==> src/rtl/mac_operand_feeder.sv <==
// rtl/mac_operand_feeder.sv - operand buffers and sequencer that stream one neuron's (W,X) pairs into rmac
module mac_operand_feeder #(
    parameter int S  = 8,
    parameter int n  = 32,
    parameter int AW = 3
) (
    input  logic          clk,
    input  logic          reset,
    input  logic          wr_en,
    input  logic          wr_sel,
    input  logic [AW-1:0] wr_addr,
    input  logic [n-1:0]  wr_data,
    input  logic          start,
    output logic          busy,
    output logic          done,
    output logic          mac_rst,
    output logic [n-1:0]  W_out,
    output logic [n-1:0]  X_out
);

    // Step counter sized for S+2 so it can never wrap, even with S = 2^AW.
    localparam int CW = AW + 2;
    // Index width into the S-entry arrays (at least one bit for S = 1).
    localparam int IW = (S > 1) ? $clog2(S) : 1;

    localparam logic [CW-1:0] STREAM_LAST = CW'(S - 1);
    localparam logic [CW-1:0] PRIME_LAST  = CW'(1);
    localparam logic [AW:0]   S_LIMIT     = (AW + 1)'(S);

    localparam logic [2:0] IDLE   = 3'd0;
    localparam logic [2:0] RST    = 3'd1;
    localparam logic [2:0] PRIME  = 3'd2;
    localparam logic [2:0] STREAM = 3'd3;
    localparam logic [2:0] SETTLE = 3'd4;
    localparam logic [2:0] DONE   = 3'd5;

    logic [2:0]    state;
    logic [CW-1:0] step;
    logic [n-1:0]  wbuf [0:S-1];
    logic [n-1:0]  xbuf [0:S-1];
    logic          write_ok;
    logic          in_stream;

    // Buffers are writable only between evaluations, and only for in-range indices.
    assign write_ok = wr_en && ((state == IDLE) || (state == DONE))
                      && ({1'b0, wr_addr} < S_LIMIT);

    // Operand buffers: cleared by reset, otherwise loaded one word per accepted write.
    always_ff @(posedge clk) begin
        if (reset) begin
            for (int i = 0; i < S; i++) begin
                wbuf[i] <= '0;
                xbuf[i] <= '0;
            end
        end else if (write_ok) begin
            if (wr_sel) begin
                xbuf[wr_addr[IW-1:0]] <= wr_data;
            end else begin
                wbuf[wr_addr[IW-1:0]] <= wr_data;
            end
        end
    end

    // Sequencer: RST (1) -> PRIME (2) -> STREAM (S) -> SETTLE (1) -> DONE (1).
    always_ff @(posedge clk) begin
        if (reset) begin
            state <= IDLE;
            step  <= '0;
        end else begin
            case (state)
                IDLE: begin
                    step <= '0;
                    if (start) begin
                        state <= RST;
                    end
                end
                RST: begin
                    state <= PRIME;
                    step  <= '0;
                end
                PRIME: begin
                    if (step == PRIME_LAST) begin
                        state <= STREAM;
                        step  <= '0;
                    end else begin
                        step <= step + 1'b1;
                    end
                end
                STREAM: begin
                    if (step == STREAM_LAST) begin
                        state <= SETTLE;
                        step  <= '0;
                    end else begin
                        step <= step + 1'b1;
                    end
                end
                SETTLE: begin
                    state <= DONE;
                end
                DONE: begin
                    state <= start ? RST : IDLE;
                end
                default: begin
                    state <= IDLE;
                    step  <= '0;
                end
            endcase
        end
    end

    // Outputs decode from registered state; reset forces the idle view immediately.
    assign in_stream = (state == STREAM) && !reset;
    assign W_out     = in_stream ? wbuf[step[IW-1:0]] : '0;
    assign X_out     = in_stream ? xbuf[step[IW-1:0]] : '0;
    assign busy      = !reset && (state != IDLE);
    assign done      = !reset && (state == DONE);
    assign mac_rst   = reset || (state == RST);

endmodule

==> config.mk <==
export PLATFORM = ihp-sg13g2
export DESIGN_NAME = mac_operand_feeder
export DESIGN_NICKNAME = d
export VERILOG_FILES = /design/src/rtl/mac_operand_feeder.sv
export SDC_FILE = /design/constraint.sdc
export NUM_CORES = 1
export LEC_CHECK = 0
export ABC_AREA = 1
export BUFFER_PORTS_ARGS = -buffer_cell sg13g2_buf_2
export CORE_ASPECT_RATIO = 0.9
export CORE_MARGIN = 24
export CORE_UTILIZATION = 60
export DETAILED_ROUTE_END_ITERATION = 10
export HOLD_SLACK_MARGIN = 0.03
export PLACE_DENSITY = 0.8
export REMOVE_ABC_BUFFERS = 1
export SLEW_MARGIN = 20
export SYNTH_ARGS = -nofsm -noshare
export SYNTH_HDL_FRONTEND = slang
export SYNTH_SLANG_ARGS = --single-unit
==> constraint.sdc <==
create_clock -name clk -period 1.5 [get_ports clk]
set_input_delay 0.225 -clock clk [delete_from_list [all_inputs] [get_ports clk]]
set_output_delay 0.225 -clock clk [all_outputs]
set_load 0.01 [all_outputs]
==> ihp-sg13g2_excerpts/config.mk <==
# Some lines of ihp-sg13g2/config.mk
# The design's config.mk overrides what is set with ?=.
export DONT_USE_CELLS += \
sg13g2_lgcp_1 \
sg13g2_sighold \
sg13g2_slgcp_1 \
sg13g2_dfrbp_2
export CORE_MARGIN ?= 17.5
export PLACE_DENSITY ?= 0.65
export MIN_ROUTING_LAYER    ?= Metal2
export MAX_ROUTING_LAYER    ?= Metal5
==> ihp-sg13g2_excerpts/tech.lef <==
# Some lines of ihp-sg13g2/lef/sg13g2_tech.lef
LAYER Metal2
  TYPE ROUTING ;
  DIRECTION VERTICAL ;
  PITCH 0.48 ;
  WIDTH 0.20 ;
END Metal2
LAYER Metal3
  TYPE ROUTING ;
  DIRECTION HORIZONTAL ;
  PITCH 0.42 ;
  WIDTH 0.20 ;
END Metal3
LAYER Metal4
  TYPE ROUTING ;
  DIRECTION VERTICAL ;
  PITCH 0.48 ;
  WIDTH 0.20 ;
END Metal4
LAYER Metal5
  TYPE ROUTING ;
  DIRECTION HORIZONTAL ;
  PITCH 0.42 ;
  WIDTH 0.20 ;
END Metal5
# Some lines of ihp-sg13g2/lef/sg13g2_stdcell.lef
SITE CoreSite
  CLASS CORE ;
  SIZE 0.48 BY 3.78 ;
END CoreSite
==> ihp-sg13g2_excerpts/setRC.tcl <==
# Some lines of ihp-sg13g2/setRC.tcl
# kohm/um and pF/um, for estimates until the routed wires are extracted.
set_layer_rc -layer Metal2 -resistance 2.53519E-03 -capacitance 1.69121E-04
set_layer_rc -layer Metal3 -resistance 1.54329E-03 -capacitance 1.82832E-04
set_layer_rc -layer Metal4 -resistance 6.31424E-04 -capacitance 1.66454E-04
set_layer_rc -layer Metal5 -resistance 6.84051E-04 -capacitance 8.57431E-05
set_wire_rc -signal -resistance 2.07259E-03 -capacitance 1.73072E-04
set_wire_rc -clock -resistance 2.48603E-03 -capacitance 1.44812E-04
==> ihp-sg13g2_excerpts/cells.lib <==
/* Parts of the Liberty data used for synthesis and timing (excerpt, values as in the source). It
   holds, for a selection of cell families, the type with the most total area after synthesis of the
   first run. It also covers part of the worst setup path after layout of the first run. Some of
   that path's arcs have their delay table, in full. Other cells, attributes and tables are omitted.
   */
/* ihp-sg13g2/lib/sg13g2_stdcell_typ_1p20V_25C.lib */
library (sg13g2_stdcell_typ_1p20V_25C) {
  delay_model : table_lookup;
  capacitive_load_unit (1,pf);
  leakage_power_unit : "1pW";
  time_unit : "1ns";
  voltage_unit : "1V";
  input_threshold_pct_fall : 50;
  input_threshold_pct_rise : 50;
  nom_temperature : 25;
  nom_voltage : 1.2;
  output_threshold_pct_fall : 50;
  output_threshold_pct_rise : 50;
  slew_lower_threshold_pct_fall : 20;
  slew_lower_threshold_pct_rise : 20;
  slew_upper_threshold_pct_fall : 80;
  slew_upper_threshold_pct_rise : 80;
  operating_conditions (sg13g2_stdcell_typ_1p20V_25C) {
    process : 1;
    temperature : 25;
    voltage : 1.2;
  }
  lu_table_template (TIMING_DELAY_7x7ds1) {
    variable_1 : input_net_transition;
    variable_2 : total_output_net_capacitance;
  }
  cell (sg13g2_buf_16) {
    area : 45.36;
    cell_leakage_power : 1385.39;
    pin (X) {
      direction : "output";
      function : "A";
    }
    pin (A) {
      direction : "input";
      capacitance : 0.0170499;
    }
  }
  cell (sg13g2_buf_4) {
    area : 14.5152;
    pin (X) {
      direction : "output";
      function : "A";
      timing () {
        related_pin : "A";
        timing_sense : positive_unate;
        timing_type : combinational;
        cell_rise (TIMING_DELAY_7x7ds1) {
          index_1 ("0.0186, 0.0966, 0.174, 0.3294, 0.6408, 1.263, 2.5074");
          index_2 ("0.001, 0.0936, 0.156, 0.2592, 0.432, 0.72, 1.2");
          values ( \
            "0.0708627, 0.146472, 0.190494, 0.262318, 0.382614, 0.582578, 0.915767", \
            "0.112562, 0.189354, 0.233147, 0.305124, 0.425221, 0.625319, 0.958699", \
            "0.142069, 0.221334, 0.264958, 0.336668, 0.456993, 0.657009, 0.989728", \
            "0.186016, 0.270647, 0.313167, 0.384914, 0.504516, 0.704125, 1.03711", \
            "0.250398, 0.343617, 0.387176, 0.458528, 0.576566, 0.774763, 1.10751", \
            "0.343592, 0.452729, 0.497676, 0.567669, 0.685707, 0.882699, 1.21466", \
            "0.476174, 0.609273, 0.659483, 0.731131, 0.84833, 1.04444, 1.3752" \
          );
        }
      }
    }
    pin (A) {
      direction : "input";
      capacitance : 0.00370215;
    }
  }
  cell (sg13g2_dfrbpq_1) {
    area : 48.9888;
    cell_leakage_power : 510.516;
    pin (Q) {
      direction : "output";
      function : "IQ";
    }
    pin (CLK) {
      direction : "input";
      capacitance : 0.00276968;
    }
    pin (D) {
      direction : "input";
      capacitance : 0.00141962;
    }
    pin (RESET_B) {
      direction : "input";
      capacitance : 0.00508666;
    }
    ff (IQ,IQN) {
      clear : "RESET_B'";
      clocked_on : "CLK";
      next_state : "D";
    }
  }
  cell (sg13g2_nand3_1) {
    area : 9.072;
    cell_leakage_power : 87.1848;
    pin (Y) {
      direction : "output";
      function : "!(A*B*C)";
      timing () {
        related_pin : "C";
        timing_sense : negative_unate;
        timing_type : combinational;
        cell_fall (TIMING_DELAY_7x7ds1) {
          index_1 ("0.0186, 0.0966, 0.174, 0.3294, 0.6408, 1.263, 2.5074");
          index_2 ("0.001, 0.0234, 0.039, 0.0648, 0.108, 0.18, 0.3");
          values ( \
            "0.0571511, 0.192513, 0.285443, 0.439264, 0.696317, 1.12471, 1.839", \
            "0.0828929, 0.223763, 0.317191, 0.471129, 0.728545, 1.15743, 1.87152", \
            "0.099889, 0.250183, 0.344842, 0.499122, 0.756678, 1.18554, 1.8998", \
            "0.123249, 0.295429, 0.395541, 0.55316, 0.811579, 1.24064, 1.95658", \
            "0.153729, 0.37037, 0.482429, 0.65214, 0.919915, 1.35218, 2.06685", \
            "0.191117, 0.4857, 0.621321, 0.817591, 1.11162, 1.56554, 2.29138", \
            "0.248953, 0.650458, 0.832689, 1.07665, 1.42319, 1.93123, 2.70611" \
          );
        }
      }
    }
    pin (A) {
      direction : "input";
      capacitance : 0.00287977;
    }
    pin (B) {
      direction : "input";
      capacitance : 0.00300949;
    }
    pin (C) {
      direction : "input";
      capacitance : 0.00297917;
    }
  }
}
The excerpt's cells in the synthesized netlist of the first run.
Cells by type: dfrbpq_1 (number 523, area 25621.1 um2); nand3_1 (number 775, area 7030.8 um2); buf_16 (number 63, area 2857.7 um2); buf_4 (number 81, area 1175.7 um2); types not in the excerpt (24) (number 2115, area 19885.8 um2); total (number 3557, area 56571.1 um2).

Cell delays on the worst setup path of the routed design of the first run. Loads are pin plus wire capacitance. Wire resistance can move a delay away from a plain table lookup.

Kind: register to output. Launch clock arrival: 0.3226 ns.

Arcs: dfrbpq_2 (pins CLK->Q, transitions rise->rise, input wire delay 0.0000 ns, input transition 0.0244 ns, output load 0.0485 pF, arc delay 0.2441 ns); buf_4 (pins A->X, transitions rise->rise, input wire delay 0.0006 ns, input transition 0.1055 ns, output load 0.0662 pF, arc delay 0.1693 ns); buf_8 (pins A->X, transitions rise->rise, input wire delay 0.0019 ns, input transition 0.0822 ns, output load 0.0578 pF, arc delay 0.1081 ns); buf_2 (pins A->X, transitions rise->rise, input wire delay 0.0029 ns, input transition 0.0431 ns, output load 0.0284 pF, arc delay 0.1098 ns); nand2b_1 (pins B->Y, transitions rise->fall, input wire delay 0.0002 ns, input transition 0.0674 ns, output load 0.0057 pF, arc delay 0.0737 ns); nand3_1 (pins B->Y, transitions fall->rise, input wire delay 0.0000 ns, input transition 0.0498 ns, output load 0.0068 pF, arc delay 0.0587 ns); nand3_1 (pins C->Y, transitions rise->fall, input wire delay 0.0001 ns, input transition 0.0568 ns, output load 0.0117 pF, arc delay 0.1354 ns); nand2_1 (pins A->Y, transitions fall->rise, input wire delay 0.0002 ns, input transition 0.1240 ns, output load 0.0038 pF, arc delay 0.0591 ns); nor2b_1 (pins A->Y, transitions rise->fall, input wire delay 0.0000 ns, input transition 0.0453 ns, output load 0.0067 pF, arc delay 0.0445 ns); buf_2 (pins A->X, transitions fall->fall, input wire delay 0.0001 ns, input transition 0.0346 ns, output load 0.0126 pF, arc delay 0.0840 ns).

Arrival: 1.4154 ns. Data required time: 1.2750 ns. Slack: -0.1404 ns.

==> metrics.txt, run 1 <==
status=complete, but fails checks; failing checks=max-fanout violations, negative setup slack; count of final setup violators=64; row cnt=76; gr usage total=0.122; initial antenna violation count=0; reg2reg setup slack=0.07 ns; first-pass GRT wire length=184000 microns; HP Class=in -> reg; vias in the first global route=25900; Startpoint Class=flip-flop; clk sink count=523; num tapcells=0; CP max FO=8; I/O pin count=107; most common cell after layout, fill and taps aside=nand3_1; max-cap violation count=0; Final Cycle Share=1.09; total power=37200 uW; CP Data Required Time=1.27 ns; I/O Buffers=106; number of antenna diodes=0; GP Congestion=0.488; First DRT Iteration DRCs=1591; Tmin final=1.64 ns; setup TNS=-5.33 ns; RSZ-0062 raised after global routing=true; largest net degree at the start of global routing=17; CTS max path bufs=3; Final WS setup=-0.140 ns; Wirelength per Cell=26.9 microns; share of cells above drive strength 1=0.287; die area=126000 sq um; WP data arrival=1.42 ns; worst slew pin tran=0.442 ns; CP endpoint kind=primary output; most frequent cells in the layout=nand3_1, nand2_2, tiehi; Die Span Y=339 microns; Syn Area/Cell=15.9 sq um; Final Max Tran Viols=0; post-synthesis cell type count=28; Clock Latency Late Sink=0.33 ns; Post-Syn Instances=3557; CTS buffer count=83; overall routed net length=122000 microns; die extent in x=372 microns; clk slew on worst S/H paths=0.02 ns; Mapped Area=56600 sq um; sequential-to-total area share from yosys stat=0.453; fin nets=4556; pins over their fanout limit=1; Fmax=610 MHz; DR vias/cell=5.84; skew final=0.00790 ns; Layout area overhead=20.4%; H-Tree Depth=4; CP Class=reg -> out; Leak Pwr=2.14 uW; # DRC=0; Peak supply drop=25.7 mV; yosys warns=1; Congestion Overflow GR=0; FF+latch count, synth=523; PwrDens=546 nW/um^2; Initial Util=0.609; clock root buffer=buf_16; Pre-antenna DRT Iters=5; Final Hold Viols=0; Slew headroom=0.824; via count=26400; hpwl dp=87400 microns; Placeable Area=92900 sq um; CTS tree=built; antenna-violating nets left=0
[timing repair]
action | in CTS | in global routing
pin swaps | 19 | 49
endpoints found under the setup margin | 64 | 490
resized for setup | 232 | 208
hold endpoints to repair | 4 | 0
setup buffers | 11 | 29
hold buffers | 3 | 0
[layout make-up]
cell class	instances	area, sq um
flip-flops and latches	523	25600
fillers	3917	24800
multi-input cells	2515	23500
repair buffers	710	9510
clock buffers	98	4450
tie cells	523	3800
inverters	160	1240
[critical path, stage by stage, from the launching register on]
cell      delay, ns
dfrbpq_2       0.24
buf_4          0.17
buf_8          0.11
buf_2          0.11
nand2b_1       0.07
nand3_1        0.06
nand3_1        0.14
nand2_1        0.06
nor2b_1        0.04
buf_2          0.08
[per-layer routing]
metal	track usage	vias to the layer above	routed length, microns
Metal1	-	13300	-
Metal2	0.302	12100	63800
Metal3	0.192	1007	51500
Metal4	0.00361	6	6680
Metal5	0	-	18
[final timing paths]
check             depth (start not counted)                         to                startpoint
setup / recovery                          9                   W_out[5]                 flip-flop
hold / removal                            3   xbuf[5][2]$_SDFFCE_PN0P_                wr_data[2]
setup reg to reg                         10  xbuf[2][16]$_SDFFCE_PN0P_     state[1]$_SDFFE_PP0P_
hold reg to reg                           2   wbuf[0][4]$_SDFFCE_PN0P_  wbuf[0][4]$_SDFFCE_PN0P_
[registers in the layout (all words and copies together), names as in the netlist, named ones only]
name and flops:
step 5, xbuf 256, wbuf 256, state 3
[Yosys cell counts]
library cell / count / share of area
inv_1: 139 / 0.013
nand3b_1: 1 / 0.00022
dfrbpq_1: 523 / 0.45
or2_1: 1 / 0.00016
nor2b_1: 67 / 0.011
buf_1: 72 / 0.0092
o21ai_1: 132 / 0.021
nor3_1: 7 / 0.0011
nor2_2: 4 / 0.00077
nand4_1: 17 / 0.0033
buf_8: 58 / 0.024
xor2_1: 1 / 0.00026
buf_16: 63 / 0.051
nand2b_1: 256 / 0.041
a22oi_1: 1 / 0.00019
nand3_1: 775 / 0.12
a21oi_1: 135 / 0.022
buf_2: 84 / 0.013
a221oi_1: 2 / 0.00051
inv_8: 1 / 0.00032
inv_2: 3 / 0.00038
inv_4: 7 / 0.0013
inv_16: 10 / 0.0061
nand2_2: 603 / 0.12
tiehi: 1 / 0.00013
buf_4: 81 / 0.021
nand2_1: 502 / 0.064
nor2_1: 11 / 0.0014
[where the power goes]
| group | total (uW) | switching [uW] | internal, uW |
|---|---|---|---|
| logic | 3710 | 2120 | 1590 |
| registers | 19500 | 124 | 19300 |
| clock network | 14000 | 4530 | 9470 |
| total | 37200 | 6780 | 30400 |
[through the flow]
step	util	worst slack [ns]	cell area [sq um]	hold slack, ns	cells
after global placement	0.650	-0.00370	60400	0.279	4389
after floorplan	-	-5.00	53700	0.270	3721
final	0.733	-0.140	68100	0.0825	4529
after global routing	0.733	-0.269	68100	0.0389	4529
after CTS	0.714	-0.192	66400	0.0346	4502
after detailed placement	0.650	-0.190	60400	0.282	4390
[cells by family (layout without fill, tap and decap cells)]
logic type             Yosys count  in the layout  synth area share
flip-flops                     523            523             0.453
AND/OR/NAND/NOR               2244           2244             0.363
AO/OA/AOI/OAI                  270            270            0.0435
other                            1            523          0.000128
XOR/XNOR                         1              1          0.000257
buffers and inverters          518            968             0.140
(Power assumes the default switching activity.)
==> run 2: changes to the inputs <==
--- a/config.mk
+++ b/config.mk
@@ -5,14 +5,13 @@
 export SDC_FILE = /design/constraint.sdc
 export NUM_CORES = 1
 export LEC_CHECK = 0
-export ABC_AREA = 1
 export BUFFER_PORTS_ARGS = -buffer_cell sg13g2_buf_2
 export CORE_ASPECT_RATIO = 0.9
 export CORE_MARGIN = 24
 export CORE_UTILIZATION = 60
 export DETAILED_ROUTE_END_ITERATION = 10
 export HOLD_SLACK_MARGIN = 0.03
-export PLACE_DENSITY = 0.8
+export PLACE_DENSITY = 0.81
 export REMOVE_ABC_BUFFERS = 1
 export SLEW_MARGIN = 20
 export SYNTH_ARGS = -nofsm -noshare
==> constraint.sdc (replaced) <==
create_clock -name clk -period 1.6 [get_ports clk]
set_input_delay 0.24 -clock clk [delete_from_list [all_inputs] [get_ports clk]]
set_output_delay 0.24 -clock clk [all_outputs]
set_load 0.005 [all_outputs]
==> run 2 against run 1 <==
  * Critical path depth is 2 lower
  * Cell count shrank 34%
  * Power down 13%
  * The flow still finishes with violations (max-fanout violations, negative setup slack)
  * Clock-buffer cell count stayed put
  * Final area shrank 11%
  * Synthesized area is 13% lower
  * Critical endpoint is now W_out[2]
==> metrics.txt, run 2 <==
Final WS setup=-0.00546 ns (was -0.140 ns); GP Congestion=0.494 (was 0.488); Startpoint Class=flip-flop (unchanged); RSZ-0062 raised after global routing=true (unchanged); # DRC=0 (unchanged); Leak Pwr=1.80 uW (was 2.14 uW); pins over their fanout limit=1 (unchanged); most common cell after layout, fill and taps aside=tiehi (was nand3_1); Wirelength per Cell=31.9 microns (was 26.9 microns); first-pass GRT wire length=143000 microns (was 184000 microns); wl on Metal2=51100 microns (was 63800 microns); row cnt=71 (was 76); post-synthesis cell type count=30 (was 28); CTS max path bufs=3 (unchanged); First DRT Iteration DRCs=876 (was 1591); hpwl dp=67400 microns (was 87400 microns); Final Cycle Share=1.00; num tapcells=0 (unchanged); critical path cell sequence=nor2b_2, and3_2, buf_16, buf_8, a22oi_1, inv_1, buf_2 (was buf_4, buf_8, buf_2, nand2b_1, nand3_1, nand3_1, nand2_1, nor2b_1, buf_2); count leader, synth=dfrbpq_1 (was nand3_1); max-cap violation count=0 (unchanged); FF+latch count, synth=523 (unchanged); via count=17800 (was 26400); Final Max Tran Viols=0 (unchanged); initial antenna violation count=0 (unchanged); sw frac=0.152 (was 0.182); Highest Signal Layer=Metal4 (was Metal5); Synth Flop Type=dfrbpq_1 (unchanged); Clock Power Share=0.406 (was 0.377); sequential-to-total area share from yosys stat=0.521 (was 0.453); Placed Cells=2850 (was 4390); Clock Latency Late Sink=0.33 ns (about the same); biggest regs=wbuf x256, xbuf x256, step x5 (unchanged); Initial Util=0.607 (was 0.609); clk slew on worst S/H paths=0.03 ns (was 0.02 ns); WP data arrival=1.37 ns (was 1.42 ns); # fillers=3018 (was 3917); count of final setup violators=1 (was 64); share of cells above drive strength 1=0.133 (was 0.287); antenna-violating nets left=0 (unchanged); DR vias/cell=6.00 (was 5.84); fin nets=2999 (was 4556); simple-gate portion of the synthesized area=0.108 (was 0.363); failing checks=max-fanout violations, negative setup slack (unchanged); Min Hold Slack=0.115 ns (was 0.0825 ns); Power Internal=27300 uW (was 30400 uW); status=complete, but fails checks (unchanged); hold path startpoint=wr_data[7] (was wr_data[2]); CTS buffer count=83 (unchanged); yosys warns=1 (unchanged); die area=112000 sq um (was 126000 sq um); skew final=0.00884 ns (was 0.00790 ns); Peak supply drop=13.2 mV (was 25.7 mV); Pre-antenna DRT Iters=4 (was 5); CP max FO=8 (unchanged); ranking of synthesized cells by area=dfrbpq_1, mux2_1, mux4_1 (was dfrbpq_1, nand3_1, nand2_2); Slew headroom=0.847 (was 0.824); worst r2r dst=wbuf[3][28]$_SDFFCE_PN0P_ (was xbuf[2][16]$_SDFFCE_PN0P_); mux share of post-synthesis cell area=0.288 (was 0); number of antenna diodes=0 (unchanged); Post-Syn Instances=2137 (was 3557); hold depth=2 (was 3); clock root buffer=buf_16 (unchanged); I/O pin count=107 (unchanged); vias in the first global route=19000 (was 25900); Crit-path slowest cell=and3_2 (was dfrbpq_2); Layout area overhead=22.9% (was 20.4%); clk sink count=523 (unchanged); Placeable Area=80900 sq um (was 92900 sq um); Syn Area/Cell=23.0 sq um (was 15.9 sq um); H-Tree Depth=4 (unchanged); overall routed net length=94700 microns (was 122000 microns); Flop pwr share=0.559 (was 0.523); Tmin final=1.61 ns; reg2reg setup slack=0.10 ns (was 0.07 ns); die extent in x=350 microns (was 372 microns); post-synthesis compound-gate area fraction=0.0164 (was 0.0435); Metal3 Wirelength=41800 microns (was 51500 microns); combinational family with the most area after synthesis=multiplexers (was simple AND/OR/NAND/NOR gates); Synth top cells by count=dfrbpq_1, nor2b_1, mux2_1 (was nand3_1, nand2_2, dfrbpq_1); fin cells=2972 (was 4529); Mapped Area=49100 sq um (was 56600 sq um); largest net degree at the start of global routing=17 (unchanged); worst slew pin tran=0.383 ns (was 0.442 ns); PwrDens=533 nW/um^2 (was 546 nW/um^2); fraction of synthesized cell area taken by the top area cell type=0.521 (was 0.453); worst r2r path cells=7 (was 10); most frequent cells in the layout=tiehi, nor2b_1, dfrbpq_1 (was nand3_1, nand2_2, tiehi); CP peak stage delay=0.21 ns (was 0.24 ns); Fmax=623 MHz; Final Hold Viols=0 (unchanged); gr usage total=0.108 (was 0.122); leading area contributor after synthesis=dfrbpq_1 (unchanged); Net Switching=4900 uW (was 6780 uW); Die Span Y=319 microns (was 339 microns); xor/xnor cell area share of the yosys netlist=0.000591 (was 0.000257); combinational share of power=0.036 (was 0.100); HP Class=in -> reg (unchanged); CP Class=reg -> out (unchanged); Buf/Inv on CP=4 (unchanged); Metal4 WL post-DR=1850 microns (was 6680 microns); CTS tree=built (unchanged); CP Data Required Time=1.36 ns (was 1.27 ns); Crit path max-delay family=buffers and inverters (unchanged); I/O Buffers=106 (unchanged); hold_buf cts=0 (was 3); Congestion Overflow GR=0 (unchanged); CP endpoint kind=primary output (unchanged); Hold EP=wbuf[5][7]$_SDFFCE_PN0P_ (was xbuf[5][2]$_SDFFCE_PN0P_); reg2reg start=state[1]$_SDFFE_PP0P_ (unchanged)
## run 2: changes by cell type in the layout (fill, tap and decap cells not counted), sizes merged, moves of 128 or more
cell,before,now
nand2,1105,5
mux4,0,128
o21ai,132,1
buf,805,562
mux2,0,512
a21oi,135,4
nor2b,67,522
nand2b,256,6
nand3,775,8
## run 2: metrics by stage
step	setup slack, ns	instance area, sq um	power, uW	util	setup TNS [ns]
2_1_floorplan	-3.23	50100	18800	-	-568.77
3_3_place_gp	0.0508	54300	19100	0.672	0
3_5_place_dp	-0.00233	54300	19200	0.672	-0.00233
4_1_cts	-0.0790	59600	32100	0.736	-2.42
5_1_grt	-0.119	60400	32800	0.746	-4.80
6_report	-0.00546	60400	32200	0.746	-0.00546
## run 2: final cells by class
type	instances	area, sq um	share of cell area
sequential	523	25600	0.425
multi-input combinational	1298	20400	0.338
timing repair buffer	464	5750	0.0953
clock buffer	98	4450	0.0736
tie	523	3800	0.0629
inverter	66	368	0.00610
## run 2: cells by family after synthesis
| logic type | count (synthesis) |
|---|---|
| multiplexers | 640 |
| AND/OR/NAND/NOR | 582 |
| flip-flops | 523 |
| buffers and inverters | 315 |
| AO/OA/AOI/OAI | 74 |
| XOR/XNOR | 2 |
| other | 1 |
## run 2: worst max-delay path by stage
stage / from / to / slack [ns] / depth (start not counted)
CTS: state[2]$_SDFFE_PP0P_ / W_out[8] / -0.08 / 8
global route: state[0]$_SDFFE_PP0P_ / X_out[4] / -0.12 / 8
global placement: reset / xbuf[6][28]$_SDFFCE_PN0P_ / 0.05 / 7
floorplan: flip-flop / X_out[30] / -3.23 / 3
finish: state[0]$_SDFFE_PP0P_ / W_out[2] / -0.005 / 7
detailed placement: reset / wbuf[3][9]$_SDFFCE_PN0P_ / -0.002 / 7
## run 2: power groups by stage
stage | combinational, uW | clock [uW] | sequential, uW
after global routing | 1240 | 13600 | 18000
after detailed placement | 1040 | 0 | 18100
final | 1150 | 13100 | 18000
after CTS | 1090 | 13000 | 18000
after global placement | 1020 | 0 | 18100
after floorplan | 668 | 0 | 18100
## run 2: per-layer routing
layer   up-vias  GRT usage
Metal1     9043          -
Metal2     8463      0.265
Metal3      312      0.175
Metal4        0    0.00189
Metal5        -          0
## run 2: timing repair
action                                  in CTS  in global routing
setup buffers                               13                 11
resized for setup                           98                 56
pin swaps                                   20                 34
endpoints found under the setup margin      64                119
==> run 3: changes to the inputs <==
--- a/config.mk
+++ b/config.mk
@@ -13,6 +13,7 @@
 export HOLD_SLACK_MARGIN = 0.03
 export PLACE_DENSITY = 0.81
 export REMOVE_ABC_BUFFERS = 1
+export SKIP_LAST_GASP = 1
 export SLEW_MARGIN = 20
 export SYNTH_ARGS = -nofsm -noshare
 export SYNTH_HDL_FRONTEND = slang
==> run 3 against run 2 <==
  * Clock power about the same
  * Hold slack about the same
  * Global-route usage unchanged
  * Largest cell class unchanged
  * Die area unchanged
  * Worst setup slack improved by 0.00094 ns
  * Utilization about the same
  * The flow still finishes with violations (max-fanout violations, negative setup slack)
==> metrics.txt, run 3 (synthesis results as in run 2) <==
status=complete, but fails checks (unchanged); failing checks=max-fanout violations, negative setup slack (unchanged); max-cap violation count=0 (unchanged); gr usage total=0.108 (unchanged); HP Class=in -> reg (unchanged); overall routed net length=94800 microns (was 94700 microns); Design Area, Final=60400 sq um (about the same); Peak supply drop=13.2 mV (about the same); H-Tree Depth=4 (unchanged); first-pass GRT wire length=143000 microns (unchanged); Wirelength per Cell=31.9 microns (about the same); Min Hold Slack=0.116 ns (was 0.115 ns); hold depth=2 (unchanged); die area=112000 sq um (unchanged); Die Span Y=319 microns (unchanged); Startpoint Class=flip-flop (unchanged); GP Congestion=0.494 (unchanged); biggest regs=wbuf x256, xbuf x256, step x5 (unchanged); vias in the first global route=19000 (unchanged); Clock Latency Late Sink=0.33 ns (about the same); Initial Util=0.607 (unchanged); placed inst area=54300 sq um (unchanged); Placeable Area=80900 sq um (unchanged); # fillers=3018 (unchanged); most common cell after layout, fill and taps aside=tiehi (unchanged); I/O pin count=107 (unchanged); Layout area overhead=22.9% (about the same); CP Data Required Time=1.36 ns (about the same); most frequent cells in the layout=tiehi, nor2b_1, dfrbpq_1 (unchanged); I/O Buffers=106 (unchanged); Final Max Tran Viols=0 (unchanged); PwrDens=533 nW/um^2 (about the same); Final Cycle Share=1.00 (about the same); number of antenna diodes=0 (unchanged); pins over their fanout limit=1 (unchanged); CTS tree=built (unchanged); via count=17800 (about the same); Pre-antenna DRT Iters=4 (unchanged); hpwl dp=67400 microns (unchanged); reg2reg setup slack=0.09 ns (was 0.10 ns); row cnt=71 (unchanged); CP endpoint kind=primary output (unchanged); CP Class=reg -> out (unchanged); DR vias/cell=5.99 (was 6.00); CTS buffer count=83 (unchanged); initial antenna violation count=0 (unchanged); final core occ=0.746 (about the same); antenna-violating nets left=0 (unchanged); Final Hold Viols=0 (unchanged); RSZ-0062 raised after global routing=true (unchanged); worst r2r dst=wbuf[5][24]$_SDFFCE_PN0P_ (was wbuf[3][28]$_SDFFCE_PN0P_); largest net degree at the start of global routing=17 (unchanged); # DRC=0 (unchanged); num tapcells=0 (unchanged); Congestion Overflow GR=0 (unchanged); hold_buf cts=0 (unchanged); skew final=0.00840 ns (was 0.00884 ns); clk sink count=523 (unchanged); Final WS setup=-0.00451 ns (was -0.00546 ns); First DRT Iteration DRCs=900 (was 876); reg2reg start=state[1]$_SDFFE_PP0P_ (unchanged); die extent in x=350 microns (unchanged); CP max FO=8 (unchanged); WP data arrival=1.36 ns (was 1.37 ns); fin nets=2999 (unchanged); clock root buffer=buf_16 (unchanged); worst slew pin tran=0.390 ns (was 0.383 ns); Fmax=623 MHz (about the same); hold path startpoint=wr_data[7] (unchanged); Leak Pwr=1.80 uW (about the same); Hold EP=wbuf[5][7]$_SDFFCE_PN0P_ (unchanged); Slew headroom=0.845 (was 0.847); share of cells above drive strength 1=0.133 (about the same); Tmin final=1.60 ns (was 1.61 ns); worst r2r path cells=7 (unchanged); clk slew on worst S/H paths=0.03 ns (about the same); count of final setup violators=2 (was 1); setup TNS=-0.00553 ns (was -0.00546 ns); CTS max path bufs=3 (unchanged)
run 3: timing repair:
action | CTS | global route
setup buffers | 13 | 11
endpoints found under the setup margin | 64 | 119
pin swaps | 20 | 34
resized for setup | 98 | 55
run 3: how the worst max path moves through the flow:
stage / to / startpoint / cells past startpoint / slack, ns
floorplan: X_out[30] / flip-flop / 3 / -3.23
global placement: xbuf[6][28]$_SDFFCE_PN0P_ / reset / 7 / 0.05
detailed placement: wbuf[3][9]$_SDFFCE_PN0P_ / reset / 7 / -0.002
CTS: W_out[8] / state[2]$_SDFFE_PP0P_ / 8 / -0.08
global route: X_out[4] / state[0]$_SDFFE_PP0P_ / 8 / -0.12
finish: W_out[2] / state[0]$_SDFFE_PP0P_ / 7 / -0.005
run 3: area by class of cell:
class / count / area (sq um) / share of cell area
multi-input combinational: 1298 / 20400 / 0.337
sequential: 523 / 25600 / 0.425
inverter: 66 / 368 / 0.00610
timing repair buffer: 464 / 5750 / 0.0953
clock buffer: 98 / 4450 / 0.0736
tie: 523 / 3800 / 0.0629
run 3: where the power goes:
group / internal (uW) / total [uW] / switching (uW)
combinational: 480 / 1150 / 667
clock: 8880 / 13100 / 4180
sequential: 17900 / 18000 / 57.7
total: 27300 / 32200 / 4900
run 3: metal layers:
metal | track usage | wire (microns) | up-vias
Metal1 | - | - | 9041
Metal2 | 0.265 | 51100 | 8464
Metal3 | 0.175 | 41700 | 304
Metal4 | 0.00189 | 2010 | 0
Metal5 | 0 | 0 | -
run 3: worst max-delay path: stages, from the launching register on:
cell	delay [ns]
dfrbpq_2	0.21
nor2b_2	0.12
and3_2	0.21
buf_16	0.12
buf_8	0.08
a22oi_1	0.14
inv_1	0.07
buf_2	0.09
run 3: metrics by stage:
step	setup WS (ns)	total power, uW	std cells
2_1_floorplan	-3.23	18800	2410
3_5_place_dp	-0.00233	19200	2850
4_1_cts	-0.0790	32100	2961
6_report	-0.00451	32200	2972
5_1_grt	-0.119	32800	2972
3_3_place_gp	0.0508	19100	2850
